**config.mk**
```make
export PLATFORM = asap7
export DESIGN_NAME = noc_output_arbiter
export DESIGN_NICKNAME = d
export VERILOG_FILES = /design/src/rtl/Noc_parameters.sv /design/src/rtl/noc_rr_picker.sv /design/src/rtl/noc_output_arbiter.sv
export SDC_FILE = /design/constraint.sdc
export NUM_CORES = 1
export LEC_CHECK = 0
export ABC_CLOCK_PERIOD_IN_PS = 1370
export BUFFER_PORTS_ARGS = -buffer_cell BUFx2_ASAP7_75t_R
export CAP_MARGIN = 20
export CORE_UTILIZATION = 50
export CORNER = WC
export CTS_CLUSTER_DIAMETER = 20
export DETAILED_ROUTE_END_ITERATION = 10
export PLACE_DENSITY = 0.76
export SETUP_SLACK_MARGIN = 2.0
export SYNTH_ARGS = -nofsm -noshare
export SYNTH_HDL_FRONTEND = slang
export SYNTH_HIERARCHICAL = 1
export SYNTH_MINIMUM_KEEP_SIZE = 0
export SYNTH_SLANG_ARGS = --single-unit
```
**constraint.sdc**
```tcl
# times in ps, capacitances in fF
create_clock -name noc_clk -period 1370 [get_ports noc_clk]
set_input_delay 0 -clock noc_clk [delete_from_list [all_inputs] [get_ports noc_clk]]
set_output_delay 0 -clock noc_clk [all_outputs]
set_load 0.5 [all_outputs]
```
**src/rtl/Noc_parameters.sv**
```systemverilog
// Shared types and constants for the NoC output arbiter and its round-robin picker.
package Noc_parameters;

    localparam int Noc_Port_Num = 5;

    typedef enum logic [0:0] {
        IDLE   = 1'b0,
        LOCKED = 1'b1
    } arb_state_e;

    // Index width that stays legal (>= 1 bit) even for a single-port build.
    function automatic int idx_width(input int n);
        return (n > 1) ? $clog2(n) : 1;
    endfunction

endpackage

```
**src/rtl/noc_rr_picker.sv**
```systemverilog
// Combinational round-robin picker: searches req starting at ptr+1 (mod N_PORTS),
// so the port at ptr itself is considered last.
module noc_rr_picker
    import Noc_parameters::*;
#(
    parameter int N_PORTS = Noc_Port_Num,
    parameter int IDX_W   = idx_width(N_PORTS)
) (
    input  logic [N_PORTS-1:0] req,
    input  logic [IDX_W-1:0]   ptr,
    output logic [N_PORTS-1:0] onehot,
    output logic [IDX_W-1:0]   index,
    output logic               any
);

    localparam int SW = IDX_W + 1;

    logic [SW-1:0]      w_base;
    logic [IDX_W-1:0]   w_pos [N_PORTS];
    logic [N_PORTS-1:0] w_rot;

    assign w_base = {1'b0, ptr} + SW'(1);

    // w_pos[gi] is the port examined at search offset gi; w_rot is req in search order.
    genvar gi;
    generate
        for (gi = 0; gi < N_PORTS; gi++) begin : g_rot
            logic [SW-1:0] w_sum;
            assign w_sum     = w_base + SW'(gi);
            assign w_pos[gi] = IDX_W'((w_sum >= SW'(N_PORTS)) ? (w_sum - SW'(N_PORTS)) : w_sum);
            assign w_rot[gi] = req[w_pos[gi]];
        end
    endgenerate

    // Descending scan so the smallest search offset wins.
    always_comb begin
        index = '0;
        any   = 1'b0;
        for (int k = N_PORTS - 1; k >= 0; k--) begin
            if (w_rot[k]) begin
                any   = 1'b1;
                index = w_pos[k];
            end
        end
    end

    assign onehot = any ? (N_PORTS'(1) << index) : '0;

endmodule

```
**src/rtl/noc_output_arbiter.sv**
```systemverilog
// Wormhole output arbiter: round-robin grant, held until the tail flit transfers.
// Optional stall watchdog enabled by defining NOC_ARB_WATCHDOG_EN.
module noc_output_arbiter
    import Noc_parameters::*;
#(
    parameter  int N_PORTS     = Noc_Port_Num,
    parameter  int WDOG_CYCLES = 256,
    localparam int IDX_W       = idx_width(N_PORTS)
) (
    input  logic               noc_clk,
    input  logic               noc_rst_n,
    input  logic [N_PORTS-1:0] i_req,
    input  logic               i_fire,
    input  logic               i_tail,
    output logic [N_PORTS-1:0] o_grant,
    output logic               o_locked,
    output logic [IDX_W-1:0]   o_owner
`ifdef NOC_ARB_WATCHDOG_EN
    ,
    output logic               o_wdog_err
`endif
);

    arb_state_e         r_state;
    arb_state_e         w_state_next;
    logic [N_PORTS-1:0] r_grant;
    logic [N_PORTS-1:0] w_grant_next;
    logic [IDX_W-1:0]   r_owner;
    logic [IDX_W-1:0]   w_owner_next;
    logic [IDX_W-1:0]   r_rr_ptr;
    logic [IDX_W-1:0]   w_rr_ptr_next;

    logic [IDX_W-1:0]   w_ptr_sel;
    logic [N_PORTS-1:0] w_pick_onehot;
    logic [IDX_W-1:0]   w_pick_index;
    logic               w_pick_any;
    logic               w_release;
    logic               w_wdog_expire;

    // While locked the search starts after the owner, which makes a re-request
    // from the departing owner the lowest priority on release.
    assign w_ptr_sel = (r_state == LOCKED) ? r_owner : r_rr_ptr;

    noc_rr_picker #(
        .N_PORTS (N_PORTS),
        .IDX_W   (IDX_W)
    ) u_picker (
        .req    (i_req),
        .ptr    (w_ptr_sel),
        .onehot (w_pick_onehot),
        .index  (w_pick_index),
        .any    (w_pick_any)
    );

    assign w_release = (r_state == LOCKED) && ((i_fire && i_tail) || w_wdog_expire);

`ifdef NOC_ARB_WATCHDOG_EN
    localparam int CNT_W = (WDOG_CYCLES > 1) ? $clog2(WDOG_CYCLES) : 1;

    logic [CNT_W-1:0] r_wdog_cnt;
    logic [CNT_W-1:0] w_wdog_cnt_next;
    logic             r_wdog_err;

    assign w_wdog_expire = (r_state == LOCKED) && !i_fire &&
                           (r_wdog_cnt == CNT_W'(WDOG_CYCLES - 1));

    always_comb begin
        w_wdog_cnt_next = r_wdog_cnt + CNT_W'(1);
        if ((r_state != LOCKED) || w_release || i_fire) begin
            w_wdog_cnt_next = '0;
        end
    end

    always_ff @(posedge noc_clk or negedge noc_rst_n) begin
        if (!noc_rst_n) begin
            r_wdog_cnt <= '0;
            r_wdog_err <= 1'b0;
        end else begin
            r_wdog_cnt <= w_wdog_cnt_next;
            r_wdog_err <= w_wdog_expire;
        end
    end

    assign o_wdog_err = r_wdog_err;
`else
    logic w_unused_wdog_cfg;

    assign w_wdog_expire     = 1'b0;
    assign w_unused_wdog_cfg = (WDOG_CYCLES == 0);
`endif

    always_comb begin
        w_state_next  = r_state;
        w_grant_next  = r_grant;
        w_owner_next  = r_owner;
        w_rr_ptr_next = r_rr_ptr;
        case (r_state)
            IDLE: begin
                w_grant_next = '0;
                if (w_pick_any) begin
                    w_state_next = LOCKED;
                    w_grant_next = w_pick_onehot;
                    w_owner_next = w_pick_index;
                end
            end
            LOCKED: begin
                // Hand off straight to the next requester so the output sees no bubble.
                if (w_release) begin
                    w_rr_ptr_next = r_owner;
                    if (w_pick_any) begin
                        w_grant_next = w_pick_onehot;
                        w_owner_next = w_pick_index;
                    end else begin
                        w_state_next = IDLE;
                        w_grant_next = '0;
                    end
                end
            end
            default: begin
                w_state_next = IDLE;
                w_grant_next = '0;
            end
        endcase
    end

    always_ff @(posedge noc_clk or negedge noc_rst_n) begin
        if (!noc_rst_n) begin
            r_state  <= IDLE;
            r_grant  <= '0;
            r_owner  <= '0;
            r_rr_ptr <= IDX_W'(N_PORTS - 1);
        end else begin
            r_state  <= w_state_next;
            r_grant  <= w_grant_next;
            r_owner  <= w_owner_next;
            r_rr_ptr <= w_rr_ptr_next;
        end
    end

    assign o_grant  = r_grant;
    assign o_locked = (r_state == LOCKED);
    assign o_owner  = r_owner;

endmodule

```
==> flow_summary.json, run 1 <==
{
  "worstPathArrival_ps": 840,
  "cts_tree": "done",
  "vias": 1769,
  "cp_cell_sequence": "NAND2x1 > OA21x2 > INVx2 > OA211x2 > OA31x2 > OR5x1 > OR4x2 > AND3x1 > AND4x2 > AND3x1 > AO21x2",
  "synthesis.area_sq_um": 21.3,
  "drtPass1Iterations": 2,
  "synthTopCellsByArea": "DFFASRHQNx1 (21%), AOI21x1 (7.7%), AND2x2 (7.0%)",
  "n_antenna_cell": 0,
  "start_kind": "register",
  "yosysUniqueCellTypes": 42,
  "antenna_left": 0,
  "min_period_ps": 785,
  "ys_seq_area_frac": 0.213,
  "final.setup.tns_ps": 0,
  "hold_ws_ps": 4.46,
  "synth_top_area_frac": 0.213,
  "critPathSlowestCell": "DFFASRHQNx1",
  "worstMarginPinSlew_ps": 150,
  "grt_setup_unrepaired": "false",
  "clock_skew_ps": 5.22,
  "syn_area_per_cell_sq_um": 0.120,
  "grt.m3_usage": 0.157,
  "routed_wl_um": 424,
  "grtUsageTotal": 0.0745,
  "finalSetupViolCount": 0,
  "synth_seq_cells": 12,
  "crit_top_cell": "AND3x1",
  "grt_start_max_net_pins": 22,
  "maxSlewViolCount": 0,
  "start_util": 0.530,
  "cts_setup_buffers": 0,
  "syn_to_final_growth_pct": 12.2,
  "cts_resized": 0,
  "synth_most_common_cell": "AND2x2",
  "gp_congestion": 0.547,
  "maxCapViolCount": 0,
  "timing.fmax_mhz": 1270,
  "dp_hpwl_um": 334,
  "crit_family": "simple AND/OR/NAND/NOR gates",
  "stdcell_count": 251,
  "cts_sinks": 12,
  "core_sq_um": 40.2,
  "placementRows": 23,
  "drive_gt1_frac": 0.395,
  "clk_pin_slew_ps": 37,
  "hp-class": "in2async",
  "use_m4": 0.0160,
  "layout_setup_ws_ps": 585,
  "synth_cells": 178,
  "pin_count": 18,
  "die_w_um": 8.53,
  "wl_per_cell_um": 1.69,
  "required_ps": 1425,
  "max_stage_delay_ps": 154,
  "clock_latency_ps": 61,
  "grt_pass1_wl_um": 685,
  "dpl_worst_slack_ps": 600,
  "numPortBuffers": 17,
  "cp-end-kind": "register",
  "htreeDepth": 1,
  "timing.critical_path.depth": 11,
  "gr-max-usage-layer": "M2",
  "dieHeight_um": 8.53,
  "via_per_inst": 7.05,
  "synth_top_area_cell": "DFFASRHQNx1",
  "use_m2": 0.170,
  "fp.dieArea_sq_um": 72.8,
  "finalNetCount": 215,
  "r2r.worst_path.cells": 11,
  "relSlewSlack": 0.532,
  "hold_viol": 0,
  "numCtsBuffers": 3,
  "drtIter0Drc": 66,
  "async_reset_ff_frac": 1.00,
  "critPathMaxFanout": 21,
  "ys.flop_type": "DFFASRHQNx1",
  "synthTopCellsByCount": "AND2x2 (17), INVx1 (16), AOI21x1 (14)",
  "first_global_vias": 1563,
  "overflow": 0,
  "clockBufferDepth": 2,
  "remaining_drc_errors": 0,
  "post-route-period-util": 0.573,
  "critPathBufInv": 1,
  "synth_warnings": 33,
  "place_inst": 242,
  "path_class": "reg2reg",
  "status": "completed",
  "nFillCells": 220,
  "root_buffer": "BUFx2"
}
layout by cell type (no fill, tap or decap), types with 4 or more instances in the layout:
master        n
DFFASRHQNx1  12
AND4x1        4
AO21x2        8
AND3x1       13
INVx2         4
AND2x2       17
OR3x1         4
TIEHIx1      12
NAND2x1      13
NOR2x1        5
INVx1        16
OA21x2        9
AO21x1       13
AOI21x1      14
BUFx2        25
timing repair:
action                                  4_1_cts  5_1_grt
endpoints found under the hold margin        13        0
endpoints found under the setup margin        0        0
hold buffers                                  5        0
metrics by stage:
| stage | area (sq um) | utilization |
|---|---|---|
| after floorplan | 21.8 | - |
| after global routing | 24.0 | 0.595 |
| after detailed placement | 23.2 | 0.576 |
| after CTS | 24.0 | 0.595 |
| final | 24.0 | 0.595 |
| after global placement | 23.2 | 0.576 |
cells by family (layout without fill, tap and decap cells):
family / Yosys count / in the layout / share of synthesized area
simple gates: 66 / 66 / 0.290
compound gates: 65 / 65 / 0.366
other cells: 1 / 12 / 0.00205
flops: 12 / 12 / 0.213
xor+xnor: 3 / 3 / 0.0225
fa+ha+maj: 1 / 1 / 0.00615
buf+inv: 30 / 46 / 0.100
area by class of cell:
cell class                 count  area [sq um]  area share
inverter                      20         0.933      0.0390
timing repair buffer          22          1.60      0.0670
tie                           12         0.525      0.0219
sequential                    12          4.55       0.190
multi-input combinational    135          14.6       0.610
clock buffer                   4         0.394      0.0164
tap                           46          1.34      0.0560
sequential cells by signal, summed over array words and instances, names as in the netlist:
register and cells:
o_grant 5, o_owner 3, r_rr_ptr 3, o_locked 1
worst paths after layout:
path | slack, ps | end | from
max | 585 | o_grant[0] | o_locked
min | 4 | r_rr_ptr[0] | noc_rst_n
max reg2reg | 585 | o_grant[0] | o_locked
min reg2reg | 92 | r_rr_ptr[2] | o_owner[2]
max in group asynchronous | 1311 | r_rr_ptr[2] | noc_rst_n
min in group noc_clk | 8 | r_rr_ptr[2] | i_fire
metal layers:
| layer | routed length, um | up-vias | part of all wire |
|---|---|---|---|
| M2 | 156 | 947 | 0.37 |
| M1 | - | 675 | - |
| M3 | 215 | 127 | 0.51 |
| M4 | 38 | 20 | 0.090 |
| M7 | 0 | - | 0 |
| M5 | 13 | 0 | 0.031 |
| M6 | 0 | 0 | 0 |
worst register-to-register path: cells and delay by family (launching register included):
family	cells	stage delay, ps
simple gates	6	298
compound gates	4	264
flops	1	154
buf+inv	1	63
Power of run 1 is left out: the tool's default activity adds up to more than one toggle a clock period on the data nets, which glitch-free logic cannot reach.
==> inputs of run 2 (changes only) <==
--- a/config.mk
+++ b/config.mk
@@ -5,14 +5,14 @@
 export SDC_FILE = /design/constraint.sdc
 export NUM_CORES = 1
 export LEC_CHECK = 0
-export ABC_CLOCK_PERIOD_IN_PS = 1370
+export ABC_CLOCK_PERIOD_IN_PS = 640
 export BUFFER_PORTS_ARGS = -buffer_cell BUFx2_ASAP7_75t_R
 export CAP_MARGIN = 20
 export CORE_UTILIZATION = 50
 export CORNER = WC
 export CTS_CLUSTER_DIAMETER = 20
 export DETAILED_ROUTE_END_ITERATION = 10
-export PLACE_DENSITY = 0.76
+export PLACE_DENSITY = 0.79
 export SETUP_SLACK_MARGIN = 2.0
 export SYNTH_ARGS = -nofsm -noshare
 export SYNTH_HDL_FRONTEND = slang
==> constraint.sdc (replaced) <==
# times in ps, capacitances in fF
create_clock -name noc_clk -period 640 [get_ports noc_clk]
set_input_delay 0 -clock noc_clk [delete_from_list [all_inputs] [get_ports noc_clk]]
set_output_delay 0 -clock noc_clk [all_outputs]
set_load 0.5 [all_outputs]
==> flow_summary.json, run 2 (synthesis results as in run 1) <==
{
  "hp-class": "in2async",
  "dp_hpwl_um": 360,
  "die_w_um": 8.53,
  "dpl_worst_slack_ps": -20.2,
  "gp_congestion": 0.519,
  "fp.dieArea_sq_um": 72.8,
  "grt_setup_unrepaired": "true",
  "violations": "negative setup slack",
  "critPathMaxFanout": 6,
  "core_sq_um": 40.2,
  "hold_viol": 0,
  "grt_pass1_wl_um": 747,
  "most-common-layout-cells": "BUFx2 (50), AND2x2 (17), INVx1 (16)",
  "start_kind": "register",
  "start_util": 0.530,
  "numPortBuffers": 17,
  "layout_setup_ws_ps": -20.5,
  "drtIter0Drc": 41,
  "final_common_cell": "BUFx2",
  "clockBufferDepth": 2,
  "root_buffer": "BUFx2",
  "vias": 1867,
  "relSlewSlack": 0.644,
  "grt_start_max_net_pins": 18,
  "min_period_ps": 661,
  "worstMarginPinSlew_ps": 114,
  "cp-startpoint": "o_locked",
  "numCtsBuffers": 3,
  "cts_tree": "done",
  "maxCapViolCount": 0,
  "dieHeight_um": 8.53,
  "largest_reg_flops": 5,
  "post-route-period-util": 1.03,
  "syn_to_final_growth_pct": 26.0,
  "htreeDepth": 1,
  "wl_per_cell_um": 1.58,
  "placementRows": 23,
  "grtUsageTotal": 0.0818,
  "cts_sinks": 12,
  "clk_pin_slew_ps": 35,
  "pin_count": 18,
  "reg2reg_from": "o_locked",
  "via_per_inst": 6.53,
  "cp-end-kind": "register",
  "overflow": 0,
  "nFillCells": 233,
  "worstPathArrival_ps": 694,
  "maxSlewViolCount": 0,
  "remaining_drc_errors": 0,
  "status": "finished, violations left",
  "required_ps": 674,
  "clock_skew_ps": 3.83,
  "first_global_vias": 1719,
  "clock_latency_ps": 61,
  "antenna_left": 0,
  "path_class": "reg2reg",
  "n_antenna_cell": 0,
  "drive_gt1_frac": 0.488,
  "timing.fmax_mhz": 1510,
  "finalNetCount": 250,
  "routed_wl_um": 453,
  "finalSetupViolCount": 8,
  "drtPass1Iterations": 3
}
==> run 2: cell count changes in the layout (fill, tap and decap cells not counted) <==
cell and change:
BUFx2 +25, BUFx3 +7, BUFx6f +3, NOR2x1 -1, NOR2x2 +1
==> run 2: final timing paths <==
kind	cells past startpoint	end	slack, ps
max reg2reg	12	o_grant[3]	-21
min reg2reg	2	r_rr_ptr[0]	105
min in group noc_clk	4	o_locked	16
min	4	o_grant[4]	7
max in group asynchronous	4	r_rr_ptr[2]	578
max	12	o_grant[3]	-21
==> run 2: repair_timing <==
| item | CTS | global route |
|---|---|---|
| endpoints found under the hold margin | 13 | 0 |
| endpoints found under the setup margin | 8 | 8 |
| hold buffers | 5 | 0 |
| gates resized for setup | 1 | 0 |
| pin swaps | 1 | 0 |
| setup buffers | 2 | 1 |
==> run 2: stage by stage <==
stage / util / hold WS [ps] / TNS (ps) / instances / area [sq um]
6_report: 0.668 / 6.69 / -120 / 286 / 26.9
5_1_grt: 0.668 / 5.92 / -221 / 286 / 26.9
4_1_cts: 0.666 / 5.76 / -93.9 / 285 / 26.8
3_5_place_dp: 0.643 / 12.5 / -108 / 274 / 25.9
3_3_place_gp: 0.643 / 12.2 / -50.0 / 274 / 25.9
2_1_floorplan: - / -42.8 / 0 / 189 / 22.0
==> run 2: cell type report <==
cell class	count	area, sq um	area share
Tie cell	12	0.525	0.0195
Tap cell	46	1.34	0.0499
Timing Repair Buffer	57	4.48	0.166
Sequential cell	12	4.55	0.169
Inverter	20	0.933	0.0347
Clock buffer	4	0.394	0.0146
Multi-Input combinational cell	135	14.7	0.546
==> run 2: routing by layer <==
metal	vias to the layer above	GRT usage	wire length, um
M1	745	-	-
M2	997	0.191	167
M3	108	0.171	229
M4	17	0.0171	42
M5	0	0.0155	14
M6	0	0	0
M7	-	0	0
==> run 2: worst max-delay path, cell delays in order, from the launching register on <==
cell	delay (ps)
DFFASRHQNx1	126
BUFx2	50
OA21x2	53
BUFx6f	37
XOR2x2	50
AO211x2	32
OA31x2	48
NAND2x1	18
OR5x1	87
NAND2x1	32
OA21x2	38
AND3x1	35
AO21x2	25
Power of run 2 is left out for the same reason.
==> inputs of run 3 (changes only) <==
--- a/config.mk
+++ b/config.mk
@@ -5,14 +5,14 @@
 export SDC_FILE = /design/constraint.sdc
 export NUM_CORES = 1
 export LEC_CHECK = 0
-export ABC_CLOCK_PERIOD_IN_PS = 640
+export ABC_CLOCK_PERIOD_IN_PS = 630
 export BUFFER_PORTS_ARGS = -buffer_cell BUFx2_ASAP7_75t_R
 export CAP_MARGIN = 20
 export CORE_UTILIZATION = 50
 export CORNER = WC
 export CTS_CLUSTER_DIAMETER = 20
 export DETAILED_ROUTE_END_ITERATION = 10
-export PLACE_DENSITY = 0.79
+export PLACE_DENSITY = 0.76
 export SETUP_SLACK_MARGIN = 2.0
 export SYNTH_ARGS = -nofsm -noshare
 export SYNTH_HDL_FRONTEND = slang
==> constraint.sdc (replaced) <==
# times in ps, capacitances in fF
create_clock -name noc_clk -period 630 [get_ports noc_clk]
set_input_delay 0 -clock noc_clk [delete_from_list [all_inputs] [get_ports noc_clk]]
set_output_delay 0 -clock noc_clk [all_outputs]
set_load 0.5 [all_outputs]
==> flow_summary.json, run 3 (synthesis results as in run 1) <==
{
  "most-common-layout-cells": "BUFx2 (54), AND2x2 (17), INVx1 (15)",
  "syn_to_final_growth_pct": 29.3,
  "critPathMaxFanout": 8,
  "vias": 1990,
  "route.layer.m2.wl_um": 174,
  "pin_count": 18,
  "violations": "negative setup slack",
  "multi_input_area_sq_um": 14.8,
  "cp_cell_sequence": "BUFx6f > NAND2x2 > OA21x2 > BUFx6f > XOR2x2 > AO211x2 > OA31x2 > AND2x2 > AO32x1 > AOI21x1 > AND4x2 > AND3x1 > AO21x2",
  "antenna_left": 0,
  "post-route-util": 0.686,
  "n_antenna_cell": 0,
  "maxSlewViolCount": 0,
  "cts_tree": "done",
  "grt_start_max_net_pins": 14,
  "start_kind": "register",
  "root_buffer": "BUFx2",
  "max_stage_delay_ps": 98,
  "grt_setup_unrepaired": "true",
  "clock_latency_ps": 62,
  "timing.fmax_mhz": 1550,
  "drtIter0Drc": 18,
  "wl_m3_um": 271,
  "largest_reg_flops": 5,
  "htreeDepth": 1,
  "critPathSlowestCell": "DFFASRHQNx1",
  "die_w_um": 8.53,
  "required_ps": 661,
  "worstMarginPinSlew_ps": 124,
  "routed_wl_um": 516,
  "cts_sinks": 12,
  "path_class": "reg2reg",
  "grtUsageTotal": 0.0921,
  "dieHeight_um": 8.53,
  "maxCapViolCount": 0,
  "clockBufferDepth": 2,
  "crit_top_cell": "BUFx6f",
  "gp_congestion": 0.547,
  "clk_pin_slew_ps": 38,
  "overflow": 0,
  "final_common_cell": "BUFx2",
  "nFillCells": 221,
  "via_per_inst": 6.82,
  "core_sq_um": 40.2,
  "start_util": 0.530,
  "wl_per_cell_um": 1.77,
  "numCtsBuffers": 3,
  "post-route-period-util": 1.02,
  "drtPass1Iterations": 2,
  "numPortBuffers": 17,
  "remaining_drc_errors": 0,
  "worstPathArrival_ps": 677,
  "first_global_vias": 1877,
  "fp.dieArea_sq_um": 72.8,
  "register_area_sq_um": 4.55,
  "wl_m4_um": 49,
  "placementRows": 23,
  "relSlewSlack": 0.613,
  "min_period_ps": 645,
  "finalSetupViolCount": 4,
  "finalNetCount": 256,
  "hp-class": "in2async",
  "status": "finished, violations left",
  "layout_setup_ws_ps": -15.4,
  "dp_hpwl_um": 392,
  "cp-end-kind": "register",
  "drive_gt1_frac": 0.508,
  "hold_viol": 0,
  "grt_pass1_wl_um": 836,
  "clock_skew_ps": 6.24
}
-- run 3: cell types whose count changed in the layout (fill, tap and decap cells not counted), sizes merged --
cell,change
BUF,+5
OA21,+1
-- run 3: stage by stage --
| step | hold slack (ps) | setup slack, ps | setup TNS (ps) | area, sq um | std cells |
|---|---|---|---|---|---|
| 3_3_place_gp | 11.7 | -8.71 | -30.1 | 25.7 | 272 |
| 2_1_floorplan | -42.8 | 2.21 | 0 | 22.0 | 189 |
| 6_report | 5.34 | -15.4 | -46.9 | 27.6 | 292 |
| 5_1_grt | 5.59 | -29.0 | -134 | 27.6 | 292 |
| 3_5_place_dp | 13.4 | -21.1 | -81.0 | 25.7 | 272 |
| 4_1_cts | 5.10 | -6.95 | -17.6 | 27.0 | 286 |
-- run 3: worst paths after layout --
kind / from / end / slack [ps] / cells past startpoint
max in group asynchronous: noc_rst_n / r_rr_ptr[2] / 570 / 4
setup / recovery: o_locked / o_grant[0] / -15 / 13
setup reg to reg: o_locked / o_grant[0] / -15 / 13
hold reg to reg: o_grant[3] / o_grant[3] / 107 / 2
min in group noc_clk: i_fire / r_rr_ptr[0] / 7 / 4
hold / removal: noc_rst_n / r_rr_ptr[0] / 5 / 4
-- run 3: timing repair --
item,CTS,global route
setup buffers,4,5
gates cloned,1,1
setup endpoints to repair,8,8
hold buffers,5,0
pin swaps,2,5
gates resized for setup,1,6
endpoints found under the hold margin,13,0
-- run 3: layout make-up --
class,count,area share
Multi-Input combinational cell,136,0.537
Timing Repair Buffer,62,0.181
Clock buffer,4,0.0143
Inverter,20,0.0349
Tie cell,12,0.0190
Tap cell,46,0.0486
Sequential cell,12,0.165
-- run 3: critical path, delay by kind of cell, from the launching register on --
family	cells	cell delay, ps
compound gates	6	247
flops	1	98
simple gates	4	143
buf+inv	2	81
xor+xnor	1	42
-- run 3: metal layers --
layer | up-vias | part of all wire | global-route usage
M7 | - | 0 | 0
M6 | 0 | 0 | 0
M5 | 0 | 0.039 | 0.0217
M4 | 26 | 0.095 | 0.0171
M3 | 136 | 0.53 | 0.197
M2 | 1069 | 0.34 | 0.208
M1 | 759 | - | -
Power of run 3 is left out for the same reason.
